--- src/rtl/seq_pkg.sv ---
// Shared definitions for the seq_pattern_tx serial pattern transmitter:
// FSM state encoding, default "110101" pattern constants and a counter-width helper.
// The GAP state exists only when SEQ_TX_GAP_EN is defined.
package seq_pkg;

  typedef enum logic [1:0] {
    ST_IDLE  = 2'd0,
    ST_SHIFT = 2'd1,
`ifdef SEQ_TX_GAP_EN
    ST_GAP   = 2'd2,
`endif
    ST_FIN   = 2'd3
  } state_e;

  // Default target sequence and its longest proper prefix that is also a suffix
  localparam int         DEF_PAT_W   = 6;
  localparam logic [5:0] DEF_PATTERN = 6'b110101;
  localparam int         DEF_OVL_LEN = 1;

  // Bits needed to hold values 0..max_val (at least one bit)
  function automatic int cnt_w(input int max_val);
    if (max_val < 2) begin
      return 1;
    end else begin
      return $clog2(max_val + 1);
    end
  endfunction

endpackage

--- src/rtl/seq_tx_shreg.sv ---
// Loadable PAT_W-bit word register with a bit-index counter.
// Presents one bit per cycle on a registered output, MSB first. A load starts
// at the MSB; a restart re-enters the latched word at a given index so that
// later repetitions can skip an overlapping prefix. With no command the
// output bit returns to 0.
module seq_tx_shreg
  import seq_pkg::*;
#(
  parameter int PAT_W = DEF_PAT_W,
  parameter int IDX_W = cnt_w(DEF_PAT_W - 1)
) (
  input  logic             clk,
  input  logic             reset,
  input  logic             i_load,
  input  logic [PAT_W-1:0] i_data,
  input  logic             i_restart,
  input  logic [IDX_W-1:0] i_start_idx,
  input  logic             i_step,
  output logic             o_bit,
  output logic             o_last_bit
);

  localparam logic [IDX_W-1:0] IDX_MSB = IDX_W'(PAT_W - 1);

  logic [PAT_W-1:0] r_word;
  logic [IDX_W-1:0] r_idx;
  logic             r_bit;

  // Word latch, index of the bit currently on the line, and the line bit itself
  always_ff @(posedge clk) begin
    if (reset) begin
      r_word <= {PAT_W{1'b0}};
      r_idx  <= {IDX_W{1'b0}};
      r_bit  <= 1'b0;
    end else if (i_load) begin
      r_word <= i_data;
      r_idx  <= IDX_MSB;
      r_bit  <= i_data[PAT_W-1];
    end else if (i_restart) begin
      r_idx  <= i_start_idx;
      r_bit  <= r_word[i_start_idx];
    end else if (i_step) begin
      r_idx  <= r_idx - IDX_W'(1);
      r_bit  <= r_word[r_idx - IDX_W'(1)];
    end else begin
      r_bit  <= 1'b0;
    end
  end

  assign o_bit      = r_bit;
  assign o_last_bit = (r_idx == {IDX_W{1'b0}});

endmodule

--- src/rtl/seq_pattern_tx.sv ---
// Serial pattern transmitter: takes a word over valid/ready, shifts it out
// MSB first a programmable number of times (optionally overlapping the
// repeated prefix) and raises exp_y the cycle after each repetition's last
// bit when the word equals PATTERN, matching a Moore detector's y.
// Optional macro SEQ_TX_GAP_EN: inserts GAP_CYC zero cycles between
// repetitions and disables overlap.
module seq_pattern_tx
  import seq_pkg::*;
#(
  parameter int               PAT_W   = DEF_PAT_W,
  parameter logic [PAT_W-1:0] PATTERN = PAT_W'(DEF_PATTERN),
  parameter int               OVL_LEN = DEF_OVL_LEN,
  parameter int               CNT_W   = 4
`ifdef SEQ_TX_GAP_EN
  ,
  parameter int               GAP_CYC = 2
`endif
) (
  input  logic             clk,
  input  logic             reset,
  input  logic             in_valid,
  input  logic [PAT_W-1:0] in_data,
  input  logic [CNT_W-1:0] in_rep,
  input  logic             in_ovl,
  output logic             in_ready,
  output logic             x,
  output logic             busy,
  output logic             done,
  output logic             exp_y
);

  localparam int               IDX_W    = cnt_w(PAT_W - 1);
  localparam logic [IDX_W-1:0] IDX_FULL = IDX_W'(PAT_W - 1);
  localparam logic [IDX_W-1:0] IDX_OVL  = IDX_W'(PAT_W - 1 - OVL_LEN);

`ifdef SEQ_TX_GAP_EN
  // The idle gap breaks any overlap, so the overlap request is dropped
  localparam logic             OVL_OK   = 1'b0;
  localparam int               GAP_W    = cnt_w(GAP_CYC);
  localparam logic [GAP_W-1:0] GAP_LAST = GAP_W'((GAP_CYC > 0) ? (GAP_CYC - 1) : 0);
`else
  localparam logic             OVL_OK   = 1'b1;
`endif

  state_e           r_state;
  state_e           w_state_nxt;

  logic             r_in_ready;
  logic             r_busy;
  logic             r_done;
  logic             r_exp_y;
  logic [CNT_W-1:0] r_rep_lat;
  logic [CNT_W-1:0] r_rep_cnt;
  logic             r_match;
  logic             r_ovl;

  logic             w_accept;
  logic             w_load;
  logic             w_restart;
  logic             w_step;
  logic             w_rep_inc;
  logic             w_ready_nxt;
  logic             w_busy_nxt;
  logic             w_done_nxt;
  logic             w_expy_nxt;
  logic             w_last_bit;
  logic             w_last_rep;
  logic             w_bit;
  logic [IDX_W-1:0] w_start_idx;
  logic [CNT_W-1:0] w_rep_eff;

`ifdef SEQ_TX_GAP_EN
  logic [GAP_W-1:0] r_gap_cnt;
  logic             w_gap_clr;
  logic             w_gap_inc;
`endif

  assign w_accept    = in_valid && r_in_ready;
  assign w_last_rep  = (r_rep_cnt == r_rep_lat);
  assign w_start_idx = r_ovl ? IDX_OVL : IDX_FULL;
  assign w_rep_eff   = (in_rep == {CNT_W{1'b0}}) ? CNT_W'(1) : in_rep;

  seq_tx_shreg #(
    .PAT_W (PAT_W),
    .IDX_W (IDX_W)
  ) u_shreg (
    .clk         (clk),
    .reset       (reset),
    .i_load      (w_load),
    .i_data      (in_data),
    .i_restart   (w_restart),
    .i_start_idx (w_start_idx),
    .i_step      (w_step),
    .o_bit       (w_bit),
    .o_last_bit  (w_last_bit)
  );

  // FSM state register
  always_ff @(posedge clk) begin
    if (reset) begin
      r_state <= ST_IDLE;
    end else begin
      r_state <= w_state_nxt;
    end
  end

  // Next state, shift-register commands and next values of the registered outputs
  always_comb begin
    w_state_nxt = r_state;
    w_load      = 1'b0;
    w_restart   = 1'b0;
    w_step      = 1'b0;
    w_rep_inc   = 1'b0;
    w_ready_nxt = 1'b0;
    w_busy_nxt  = 1'b0;
    w_done_nxt  = 1'b0;
    w_expy_nxt  = 1'b0;
`ifdef SEQ_TX_GAP_EN
    w_gap_clr   = 1'b0;
    w_gap_inc   = 1'b0;
`endif
    case (r_state)
      ST_IDLE, ST_FIN: begin
        if (w_accept) begin
          w_state_nxt = ST_SHIFT;
          w_load      = 1'b1;
          w_busy_nxt  = 1'b1;
        end else begin
          w_state_nxt = ST_IDLE;
          w_ready_nxt = 1'b1;
        end
      end
      ST_SHIFT: begin
        w_busy_nxt = 1'b1;
        if (w_last_bit) begin
          // The completing bit is on the line now; a Moore detector answers next cycle
          w_expy_nxt = r_match;
          if (w_last_rep) begin
            w_state_nxt = ST_FIN;
            w_done_nxt  = 1'b1;
            w_busy_nxt  = 1'b0;
            w_ready_nxt = 1'b1;
          end else begin
            w_rep_inc = 1'b1;
`ifdef SEQ_TX_GAP_EN
            if (GAP_CYC > 0) begin
              w_state_nxt = ST_GAP;
              w_gap_clr   = 1'b1;
            end else begin
              w_restart = 1'b1;
            end
`else
            w_restart = 1'b1;
`endif
          end
        end else begin
          w_step = 1'b1;
        end
      end
`ifdef SEQ_TX_GAP_EN
      ST_GAP: begin
        w_busy_nxt = 1'b1;
        if (r_gap_cnt == GAP_LAST) begin
          w_state_nxt = ST_SHIFT;
          w_restart   = 1'b1;
        end else begin
          w_gap_inc = 1'b1;
        end
      end
`endif
      default: begin
        w_state_nxt = ST_IDLE;
        w_ready_nxt = 1'b1;
      end
    endcase
  end

  // Registered handshake/status outputs and the per-word latched context
  always_ff @(posedge clk) begin
    if (reset) begin
      r_in_ready <= 1'b1;
      r_busy     <= 1'b0;
      r_done     <= 1'b0;
      r_exp_y    <= 1'b0;
      r_rep_lat  <= {CNT_W{1'b0}};
      r_rep_cnt  <= {CNT_W{1'b0}};
      r_match    <= 1'b0;
      r_ovl      <= 1'b0;
    end else begin
      r_in_ready <= w_ready_nxt;
      r_busy     <= w_busy_nxt;
      r_done     <= w_done_nxt;
      r_exp_y    <= w_expy_nxt;
      if (w_load) begin
        r_rep_lat <= w_rep_eff;
        r_rep_cnt <= CNT_W'(1);
        r_match   <= (in_data == PATTERN);
        r_ovl     <= in_ovl & OVL_OK;
      end else if (w_rep_inc && (r_rep_cnt != r_rep_lat)) begin
        // Saturates at the latched count, never wraps
        r_rep_cnt <= r_rep_cnt + CNT_W'(1);
      end else begin
        r_rep_cnt <= r_rep_cnt;
      end
    end
  end

`ifdef SEQ_TX_GAP_EN
  // Counts idle cycles spent between repetitions
  always_ff @(posedge clk) begin
    if (reset) begin
      r_gap_cnt <= {GAP_W{1'b0}};
    end else if (w_gap_clr) begin
      r_gap_cnt <= {GAP_W{1'b0}};
    end else if (w_gap_inc) begin
      r_gap_cnt <= r_gap_cnt + GAP_W'(1);
    end else begin
      r_gap_cnt <= r_gap_cnt;
    end
  end
`endif

  assign in_ready = r_in_ready;
  assign x        = w_bit;
  assign busy     = r_busy;
  assign done     = r_done;
  assign exp_y    = r_exp_y;

endmodule

--- config.mk ---
export PLATFORM = ihp-sg13g2
export DESIGN_NAME = seq_pattern_tx
export DESIGN_NICKNAME = d
export VERILOG_FILES = /design/src/rtl/seq_pkg.sv /design/src/rtl/seq_tx_shreg.sv /design/src/rtl/seq_pattern_tx.sv
export SDC_FILE = /design/constraint.sdc
export NUM_CORES = 1
export LEC_CHECK = 0
export BUFFER_PORTS_ARGS = -buffer_cell sg13g2_buf_2
export CAP_MARGIN = 15
export CORE_MARGIN = 25
export CORE_UTILIZATION = 61
export DETAILED_ROUTE_END_ITERATION = 8
export PLACE_DENSITY_LB_ADDON = 0.3
export SLEW_MARGIN = 40
export SYNTH_ARGS = -nofsm -noshare
export SYNTH_HDL_FRONTEND = slang
export SYNTH_HIERARCHICAL = 1
export SYNTH_SLANG_ARGS = --single-unit
export TNS_END_PERCENT = 10
--- constraint.sdc ---
create_clock -name clk -period 3 [get_ports clk]
set_clock_uncertainty 0.05 [all_clocks]
set_input_delay 0.3 -clock clk [delete_from_list [all_inputs] [get_ports clk]]
set_output_delay 0.3 -clock clk [all_outputs]
set_load 0.02 [all_outputs]
Yosys cells after proc, flatten, opt, wreduce, memory -nomap -nowiden
Cells that the tools add are included.

operators by class
  $add $sub $neg = 2
  multiply operators = 0
  divide/modulo/power cells = 0
  order comparisons = 2
  eq/ne operators = 7
  shift operators = 0
  mux-type cells = 31
  bitwise gates (word level) = 2
  reductions and logical operators = 13

operators with widths
  operator               count
  $mux W1                20
  $mux W3                3
  $lt A3 B4 Y1 const B   2
  $bmux W1 S3            2
  $eq A6 B6 Y1 const B   1
  $reduce_or A2 Y1       3
  $add A4 B1 Y4 const B  1
  $eq A4 B4 Y1           1
  $logic_not A4 Y1       1
  $mux W2                2
  $mux W4                1
  $ne A4 B4 Y1           1
  $pmux W1 S2            2
  $pmux W2 S2            1
  $reduce_bool A2 Y1     2
  $logic_not A3 Y1       1
  $reduce_bool A3 Y1     1
  $reduce_or A3 Y1       1
  $sub A3 B1 Y3 const B  1
  $eq A2 B1 Y1 const B   1
  $eq A2 B2 Y1 const B   1
  $logic_and A1 B1 Y1    2
  $logic_not A2 Y1       1
  $ne A2 B1 Y1 const B   1
  3 further kinds        4

word-level totals
  register bits after elaboration = 26
  latch bits = 0
  memory bits (writable) = 0
  memory bits (read-only) = 0
  bits of input ports = 14
  memories = 0

Logic depth before layout (Yosys ltp)
Gate-level depths: netlist (run 1).

  depth after elaboration = 7
  depth in mapped cells = 9
  gate-level depth less buffers = 7

Hierarchy
Netlist (run 1), hierarchy kept.

modules (own cells, without submodules)
  module          times used  cells each  area each (um^2)
  seq_pattern_tx  1           87          1480.6
  seq_tx_shreg    1           67          1016.0

Least setup slack after synthesis (run 1)
No wires, ideal clock.

  kind = reg-to-reg
  start point = register u_shreg.r_idx[0]
  end point = register u_shreg.r_bit (netlist: u_shreg/o_bit)
  library setup time = 0.126 ns
  arrival = 1.115 ns
  required time = 2.824 ns
  path slack = 1.709 ns
  cell stages (with the launch flop) = 7
  buffers on the path = 0
  clock period less this slack = 1.291 ns
  cell sequence = dfrbpq_1 > nor3_1 > nand3b_1 > nor2_1 > nor4_1 > a221oi_1 > nor3_1

between the ends
  elaborated cells on any way between the ends = 11
  those cells by class = 1 x add/sub; 9 x mux; 1 x reduce/logical

RTL lines
  element                   line                  source
  start: declaration        seq_tx_shreg.sv:26    logic [IDX_W-1:0] r_idx;
  start signal: assignment  seq_tx_shreg.sv:33    r_idx <= {IDX_W{1'b0}};
  start signal: assignment  seq_tx_shreg.sv:40    r_idx <= i_start_idx;
  start signal: assignment  seq_tx_shreg.sv:43    r_idx <= r_idx - IDX_W'(1);
  $logic_not A3 Y1          seq_tx_shreg.sv:51    assign o_last_bit = (r_idx == {IDX_W{1'b0}});
  named net w_last_bit      seq_pattern_tx.sv:66  logic w_last_bit;
  $mux W1 (2 in series)     -
  named net w_rep_inc       seq_pattern_tx.sv:61  logic w_rep_inc;
  $mux W1                   seq_tx_shreg.sv:39    end else if (i_restart) begin
  $mux W1                   seq_tx_shreg.sv:35    end else if (i_load) begin
  end signal: assignment    seq_tx_shreg.sv:38    r_bit <= i_data[PAT_W-1];
  end signal: assignment    seq_tx_shreg.sv:41    r_bit <= r_word[i_start_idx];
  end signal: assignment    seq_tx_shreg.sv:44    r_bit <= r_word[r_idx - IDX_W'(1)];
  end: declaration          seq_tx_shreg.sv:27    logic r_bit;

The timed path passes the listed nets, and every way through them passes these cells. The select of a mux whose other input is x is not followed.
A chain may end at the register's enable or synchronous reset.

Worst setup path after layout (run 1)
Ends and elaborated chain as after synthesis.

==> metrics.cfg, run 1 <==
[critical_path]
path_max_fanout=7
cp-end-kind=register
crit_arrival_ns=1.56
worstPathRequired_ns=3.04
critical_path_class=reg2reg
crit_path_start_kind=register

[grt]
grt_pass1_vias=1181
antenna_found_initial=0
grt_max_degree=9
grt_remaining_overflow=0
grt_pass1_wl_mm=7.16
grt_use_total=0.0511

[floorplan]
start_util=0.652
core-area_um2=3830
tap_cells=0
rows=16
die-area_um2=13000
pin_count=19
die_h_um=114
dieWidth_um=114

[clocking]
ctsHtreeMaxLevel=2
post-cts-setup-buffer-count=0
cts_tree=built
clkSinkCount=26
cts_buffers=5
clk_latency_ns=0.20
clockRootBuffer=buf_2
clock_path_buffers=2
cts_resized=0
ctsHoldBuffers=0
path_clk_slew_ns=0.08

[layout]
synthToLayoutAreaGrowth_pct=18.0
drive_above_1_share=0.123
antenna_cells=0
multi_input_area_um2=1100
finalNetCount=226
instances_no_fill=212
num-fill-cells=181
seqCellArea_um2=1270

[timing]
fin_setup_tns_ns=0
rsz0062_at_grt=no
drv_slew=0
setup_viol=0
hold_viol_final=0
slew_headroom=0.872
finalCritPeriodShare=0.506
drv_fanout=0
tightest_slew_ns=0.322
period_needed_ns=1.52
whs_ns=0.206
timing.fmax_ghz=0.658

[routing]
metal2_length_mm=2.35
drtIter0Drc=95
first_pass_iters=4
wl_per_cell_um=20.8
wl_metal3_mm=1.86
dr_wl_metal4_um=192
drcViolationCount=0
antenna_left=0
drt-total-wl_mm=4.40
routed_via_density=5.62
vias=1191

[power]
power.switching_uw=213
vdd_drop_max_mv=3.56
seqPwrFrac=0.657
pwr-share-clk=0.123
p_int_uw=637
power_density_nw_per_um2=288
p_leak_nw=66.4
combPwrFrac=0.220
switching_share=0.250

[synth]
yosys_register_bits=26
netlist_area_um2=2500
syn_area_per_cell_um2=16.2
syn_inst=154
ys_seq_area_frac=0.510
yosys_most_used_dff=dfrbpq_1
yosysWarnings=4
ys_types=31

[outcome]
outcome=complete, no violations

[job]
maxCapViolCount=0

[placement]
dp_hpwl_mm=3.61
dp.cells=205
numPortBuffers=18
gp_congestion=0.503

[worst_hold_path]
min_path_type=in2reg

-- synth_stat cells (all sizes together), types with 3 or more instances --
| cell | number | share of area |
|---|---|---|
| a21oi | 20 | 0.073 |
| a221oi | 3 | 0.017 |
| and2 | 4 | 0.015 |
| buf | 5 | 0.018 |
| dfrbpq | 26 | 0.51 |
| inv | 10 | 0.022 |
| mux2 | 5 | 0.037 |
| nand2 | 23 | 0.067 |
| nand2b | 4 | 0.017 |
| nand3 | 3 | 0.011 |
| nor2 | 5 | 0.015 |
| nor3 | 16 | 0.058 |
| nor4 | 3 | 0.017 |
| o21ai | 5 | 0.018 |
| xor2 | 5 | 0.029 |
-- per-stage QoR --
stage	instance area (µm²)	utilization	power [mW]	worst slack [ns]
final	2950	0.769	0.850	1.48
after CTS	2950	0.769	0.848	1.50
after floorplan	2710	-	0.696	1.71
after global placement	2890	0.754	0.736	1.57
after detailed placement	2890	0.754	0.750	1.52
after global routing	2950	0.769	0.891	1.34
-- power groups by stage --
stage | combinational (mW) | clock, mW | sequential (mW)
2_1_floorplan | 0.131 | 0 | 0.564
3_3_place_gp | 0.173 | 0 | 0.564
3_5_place_dp | 0.183 | 0 | 0.567
4_1_cts | 0.184 | 0.106 | 0.557
5_1_grt | 0.210 | 0.119 | 0.562
6_report | 0.187 | 0.105 | 0.558
-- critical path: stages (launching register included) --
cell and delay (ns):
dfrbpq_1 0.26, nor3_1 0.20, nand3b_1 0.28, nor2_1 0.17, buf_1 0.18, nor4_1 0.08, a221oi_1 0.13, nor3_1 0.06
-- flip-flops by register name, indices dropped and copies added (netlist names) --
register,flops
r_ovl,1
exp_y,1
done,1
u_shreg/o_bit,1
r_rep_lat,4
r_match,1
in_ready,1
busy,1
u_shreg/r_word,6
r_state,2
u_shreg/r_idx,3
r_rep_cnt,4
-- cells in the final DEF (no fill, tap or decap), types with 5 or more instances in the layout --
master    count
a21oi_1      20
buf_1         8
buf_2        23
dfrbpq_1     26
inv_1        12
nand2_1      23
nor2_1        5
nor3_1       16
o21ai_1       5
tiehi        30
xor2_1        5
-- metal layers --
| metal | track usage | share of wire |
|---|---|---|
| Metal3 | 0.0739 | 0.42 |
| Metal4 | 0 | 0.044 |
| Metal5 | 0 | 0 |
| Metal2 | 0.138 | 0.53 |
-- cell type report --
cell class,instances,share of cell area
Clock buffer,5,0.0154
Clock inverter,2,0.00369
Inverter,10,0.0185
Multi-Input combinational cell,110,0.374
Sequential cell,26,0.432
Tie cell,33,0.0813
Timing Repair Buffer,26,0.0751
-- cell families after synthesis --
group / after synthesis / share of synthesized area
flops: 26 / 0.510
buf+inv: 15 / 0.0400
compound gates: 32 / 0.127
xor+xnor: 7 / 0.0407
mux: 5 / 0.0371
other cells: 3 / 0.00872
simple gates: 66 / 0.236
-- worst paths after layout --
| kind | from | end | slack [ns] | cells past startpoint |
|---|---|---|---|---|
| setup / recovery | u_shreg/r_idx[0] | u_shreg/o_bit | 1.48 | 7 |
| hold / removal | reset | busy | 0.21 | 2 |
| hold reg to reg | r_match | exp_y | 0.25 | 1 |
| setup reg to reg | u_shreg/r_idx[0] | u_shreg/o_bit | 1.48 | 7 |
(Power assumes the default switching activity.)
==> run 2, diff against run 1 <==
- CORE_UTILIZATION: 61 -> 57
- clock period: 3 -> 1.5 ns (I/O delays scaled with it)
==> run 2 against run 1 <==
  * Global-route usage decreased by 0.22 points
  * Register-to-register slack got worse by 1.3 ns
  * Routed wire length up 3.4%
  * Die area grew 3.9%
  * Worst setup slack lost 1.3 ns
  * Sequential cell count unchanged
  * Critical path type unchanged
  * Critical endpoint is now u_shreg/r_idx[0]
  * Largest cell class unchanged
  * Highest routed layer is now Metal5
==> metrics.cfg, run 2 (synthesis results as in run 1) <==
[outcome]
outcome=complete, no violations

[critical_path]
timing.rr.start=u_shreg/r_idx[0]
r2r_slack_ns=0.14
worstPathRequired_ns=1.54
rr_worst_depth=7
r2r-end=u_shreg/r_idx[0]
crit_arrival_ns=1.40
path_max_fanout=7
critical_path_class=reg2reg
cp-end-kind=register
crit_path_start_kind=register

[floorplan]
tap_cells=0
pin_count=19
core-area_um2=4190
die_h_um=116
die-area_um2=13500
dieWidth_um=116
rows=17
start_util=0.595

[worst_hold_path]
hold_end=u_shreg/r_word[4]
min_path_type=in2reg
min_from=in_data[4]
hold_depth=3

[timing]
fin_setup_tns_ns=0
rsz0062_at_grt=no
setup_viol=0
drv_fanout=0
whs_ns=0.0642
drv_slew=0
tightest_slew_ns=0.220
slew_headroom=0.912
period_needed_ns=1.36
setup_ws_ns=0.141
hold_viol_final=0
timing.fmax_ghz=0.736
finalCritPeriodShare=0.906

[clocking]
clkSinkCount=26
clk_latency_ns=0.21
cts_resized=0
ctsHtreeMaxLevel=2
path_clk_slew_ns=0.08
clock_path_buffers=2
cts_buffers=5
cts_tree=built
post-cts-setup-buffer-count=0
ctsHoldBuffers=0
clockRootBuffer=buf_2

[layout]
synthToLayoutAreaGrowth_pct=19.2
regMostFlops=u_shreg/r_word
final_common_cell=tiehi
drive_above_1_share=0.120
biggestRegsByFlops=u_shreg/r_word x6, r_rep_cnt x4, r_rep_lat x4
design_area_um2=2980
layout_common_cells=30 x tiehi, 26 x dfrbpq_1, 23 x nand2_1, 23 x buf_2, 20 x a21oi_1
finalNetCount=230
antenna_cells=0
largest_register_ffs=6

[routing]
dr_wl_metal4_um=301
first_pass_iters=4
vias=1227
routed_via_density=5.68
drtIter0Drc=177
drt-total-wl_mm=4.55
wl_per_cell_um=21.1
wl_metal3_mm=1.84
drcViolationCount=0
metal2_length_mm=2.40
antenna_left=0

[grt]
grt_max_degree=9
antenna_found_initial=0
grt_pass1_vias=1198
grt_pass1_wl_mm=7.35
grt_use_total=0.0489
grt_remaining_overflow=0

[job]
maxCapViolCount=0

[power]
p_leak_nw=88.2
switching_share=0.252
vdd_drop_max_mv=5.26
pwr-share-clk=0.122
combPwrFrac=0.226
seqPwrFrac=0.652
p_int_mw=1.28
power_density_nw_per_um2=577
power.switching_uw=433

[placement]
gp_congestion=0.494
numPortBuffers=18
dp_hpwl_mm=3.70
dpl_worst_slack_ns=0.195
dpl-instance-area_um2=2920

## run 2: changes by cell type in the layout (fill, tap and decap cells not counted)
cell   change
buf_1      +4
## run 2: final cells by class
cell class / count / area (µm²)
flip-flops and latches: 26 / 1270
fillers: 200 / 1220
multi-input cells: 110 / 1100
repair buffers: 30 / 250
tie cells: 33 / 240
inverters: 10 / 54.4
clock buffers: 5 / 45.4
clock inverters: 2 / 10.9
## run 2: worst max-delay path: stages (launching register included)
cell,delay [ns]
dfrbpq_1,0.26
nor3_1,0.20
nand3b_1,0.15
nor2_1,0.16
buf_1,0.17
nand2b_1,0.08
o21ai_1,0.06
a21oi_1,0.10
## run 2: per-stage QoR
stage                     power [mW]  cells  utilization
final                           1.72    216        0.709
after detailed placement        1.52    209        0.696
after global routing            1.81    216        0.709
after global placement          1.49    209        0.696
after CTS                       1.72    216        0.709
after floorplan                 1.39    184            -
## run 2: worst max path at each step
| stage | depth (start not counted) | slack [ns] | start | endpoint |
|---|---|---|---|---|
| 2_1_floorplan | 6 | 0.21 | u_shreg/r_idx[0] | u_shreg/o_bit |
| 3_3_place_gp | 5 | 0.30 | u_shreg/r_idx[0] | r_rep_cnt[3] |
| 3_5_place_dp | 7 | 0.19 | u_shreg/r_idx[0] | u_shreg/r_idx[0] |
| 4_1_cts | 7 | 0.17 | u_shreg/r_idx[1] | u_shreg/r_idx[0] |
| 5_1_grt | 6 | 0.04 | u_shreg/r_idx[1] | u_shreg/o_bit |
| 6_report | 7 | 0.14 | u_shreg/r_idx[0] | u_shreg/r_idx[0] |
## run 2: power by group through the flow
stage	clock [mW]	sequential (mW)	combinational (mW)
after global routing	0.248	1.13	0.434
after CTS	0.217	1.12	0.382
after floorplan	0	1.13	0.263
after detailed placement	0	1.14	0.381
final	0.209	1.12	0.388
after global placement	0	1.13	0.361
## run 2: per-layer routing
layer | vias up | track usage | part of all wire
Metal4 | 2 | 0.000680 | 0.066
Metal5 | - | 0 | 0.0013
Metal1 | 640 | - | -
Metal2 | 525 | 0.131 | 0.53
Metal3 | 60 | 0.0707 | 0.40
==> run 3, diff against run 2 <==
- PLACE_DENSITY: unset -> 0.81
- PLACE_DENSITY_LB_ADDON: 0.3 -> unset
==> run 3 against run 2 <==
  * Combinational power decreased by 1%
  * Routed wire length decreased by 4.4%
  * Sequential share of layout area unchanged
  * Fmax increased by 5.3%
  * Cell area unchanged
  * Die area unchanged
  * Sequential cell count unchanged
  * Critical path type unchanged
  * Utilization unchanged
  * First-iteration DRC count decreased by 59%
  * Via count decreased by 6.3%
  * Clock-buffer cell count unchanged
==> metrics.cfg, run 3 (synthesis results as in run 1) <==
[floorplan]
pin_count=19
die_h_um=116
die-area_um2=13500
start_util=0.595
rows=17
dieWidth_um=116
tap_cells=0
core-area_um2=4190

[critical_path]
critical_path_class=reg2reg
cpPeakStageDelay_ns=0.25
crit_chain=nor3_1 -> nand3b_1 -> buf_1 -> nor4_1 -> mux2_1
r2r-end=r_rep_cnt[3]
rr_worst_depth=5
timing.rr.start=u_shreg/r_idx[0]
r2r_slack_ns=0.21
slowest_stage=dfrbpq_1
crit_path_start_kind=register
crit_arrival_ns=1.34
worstPathRequired_ns=1.55
path_max_fanout=7
cp-end-kind=register

[worst_hold_path]
min_path_type=in2reg
min_from=in_rep[1]
hold_depth=3
hold_end=r_rep_lat[1]

[timing]
slew_headroom=0.913
drv_slew=0
hold_viol_final=0
finalCritPeriodShare=0.860
timing.fmax_ghz=0.775
drv_fanout=0
rsz0062_at_grt=no
fin_setup_tns_ns=0
period_needed_ns=1.29
setup_viol=0
tightest_slew_ns=0.218

[layout]
regMostFlops=u_shreg/r_word
finalCoreUtilization=0.709
drive_above_1_share=0.120
finalNetCount=230
antenna_cells=0
biggestRegsByFlops=u_shreg/r_word x6, r_rep_cnt x4, r_rep_lat x4
instances_no_fill=216
design_area_um2=2980
largest_register_ffs=6
final_common_cell=tiehi
synthToLayoutAreaGrowth_pct=19.2
layout_common_cells=30 x tiehi, 26 x dfrbpq_1, 23 x nand2_1, 23 x buf_2, 20 x a21oi_1

[clocking]
cts_tree=built
clock_path_buffers=2
ctsHtreeMaxLevel=2
clk_latency_ns=0.21
post-cts-setup-buffer-count=0
path_clk_slew_ns=0.07
cts_resized=0
clockRootBuffer=buf_2
clkSinkCount=26
ctsHoldBuffers=0
cts_buffers=5

[placement]
dpl-instance-area_um2=2920
gp_congestion=0.480
dp.cells=209
numPortBuffers=18
dp_hpwl_mm=3.51

[grt]
grt_remaining_overflow=0
grt_use_total=0.0456
grt_max_degree=9
grt_pass1_wl_mm=6.95
antenna_found_initial=0
grt_pass1_vias=1155

[outcome]
outcome=complete, no violations

[routing]
wl_per_cell_um=20.1
antenna_left=0
drtIter0Drc=73
first_pass_iters=4
vias=1150
drcViolationCount=0
routed_via_density=5.32
drt-total-wl_mm=4.35

[power]
p_leak_nw=86.2
vdd_drop_max_mv=4.93
power.total_mw=1.71
power_density_nw_per_um2=574

[job]
maxCapViolCount=0

[run 3: per-layer routing]
| layer | track usage | wire [µm] | up-vias |
|---|---|---|---|
| Metal2 | 0.119 | 2390 | 477 |
| Metal4 | 0 | 116 | 0 |
| Metal3 | 0.0694 | 1840 | 30 |
| Metal1 | - | - | 643 |
| Metal5 | 0 | 0 | - |
[run 3: power breakdown]
part | internal (mW) | total, mW | switching (mW)
Clock | 0.0710 | 0.210 | 0.139
Sequential | 1.05 | 1.12 | 0.0610
Combinational | 0.158 | 0.384 | 0.225
Total | 1.28 | 1.71 | 0.425
[run 3: final cells by class]
class,instances,area [µm²]
Inverter,10,54.4
Clock buffer,5,45.4
Multi-Input combinational cell,110,1100
Timing Repair Buffer,30,250
Sequential cell,26,1270
Clock inverter,2,10.9
Fill cell,212,1220
Tie cell,33,240
[run 3: stage by stage]
step                hold slack (ns)  setup WS [ns]
floorplan                     0.205          0.209
global placement              0.238          0.316
detailed placement            0.237          0.238
CTS                          0.0538          0.210
global route                 0.0347         0.0935
finish                       0.0609          0.209
[run 3: worst max path at each step]
stage / start / endpoint / slack (ns) / cells past startpoint
2_1_floorplan: u_shreg/r_idx[0] / u_shreg/o_bit / 0.21 / 6
3_3_place_gp: r_state[0] / r_match / 0.32 / 6
3_5_place_dp: r_state[0] / r_match / 0.24 / 6
4_1_cts: r_state[0] / r_match / 0.21 / 6
5_1_grt: r_state[0] / r_match / 0.09 / 6
6_report: u_shreg/r_idx[0] / r_rep_cnt[3] / 0.21 / 5
[run 3: critical path, delay by kind of cell, from the launching register on]
| kind | cells | cell delay, ns |
|---|---|---|
| flip-flops | 1 | 0.25 |
| multiplexers | 1 | 0.20 |
| buffers and inverters | 1 | 0.14 |
| AND/OR/NAND/NOR | 3 | 0.54 |
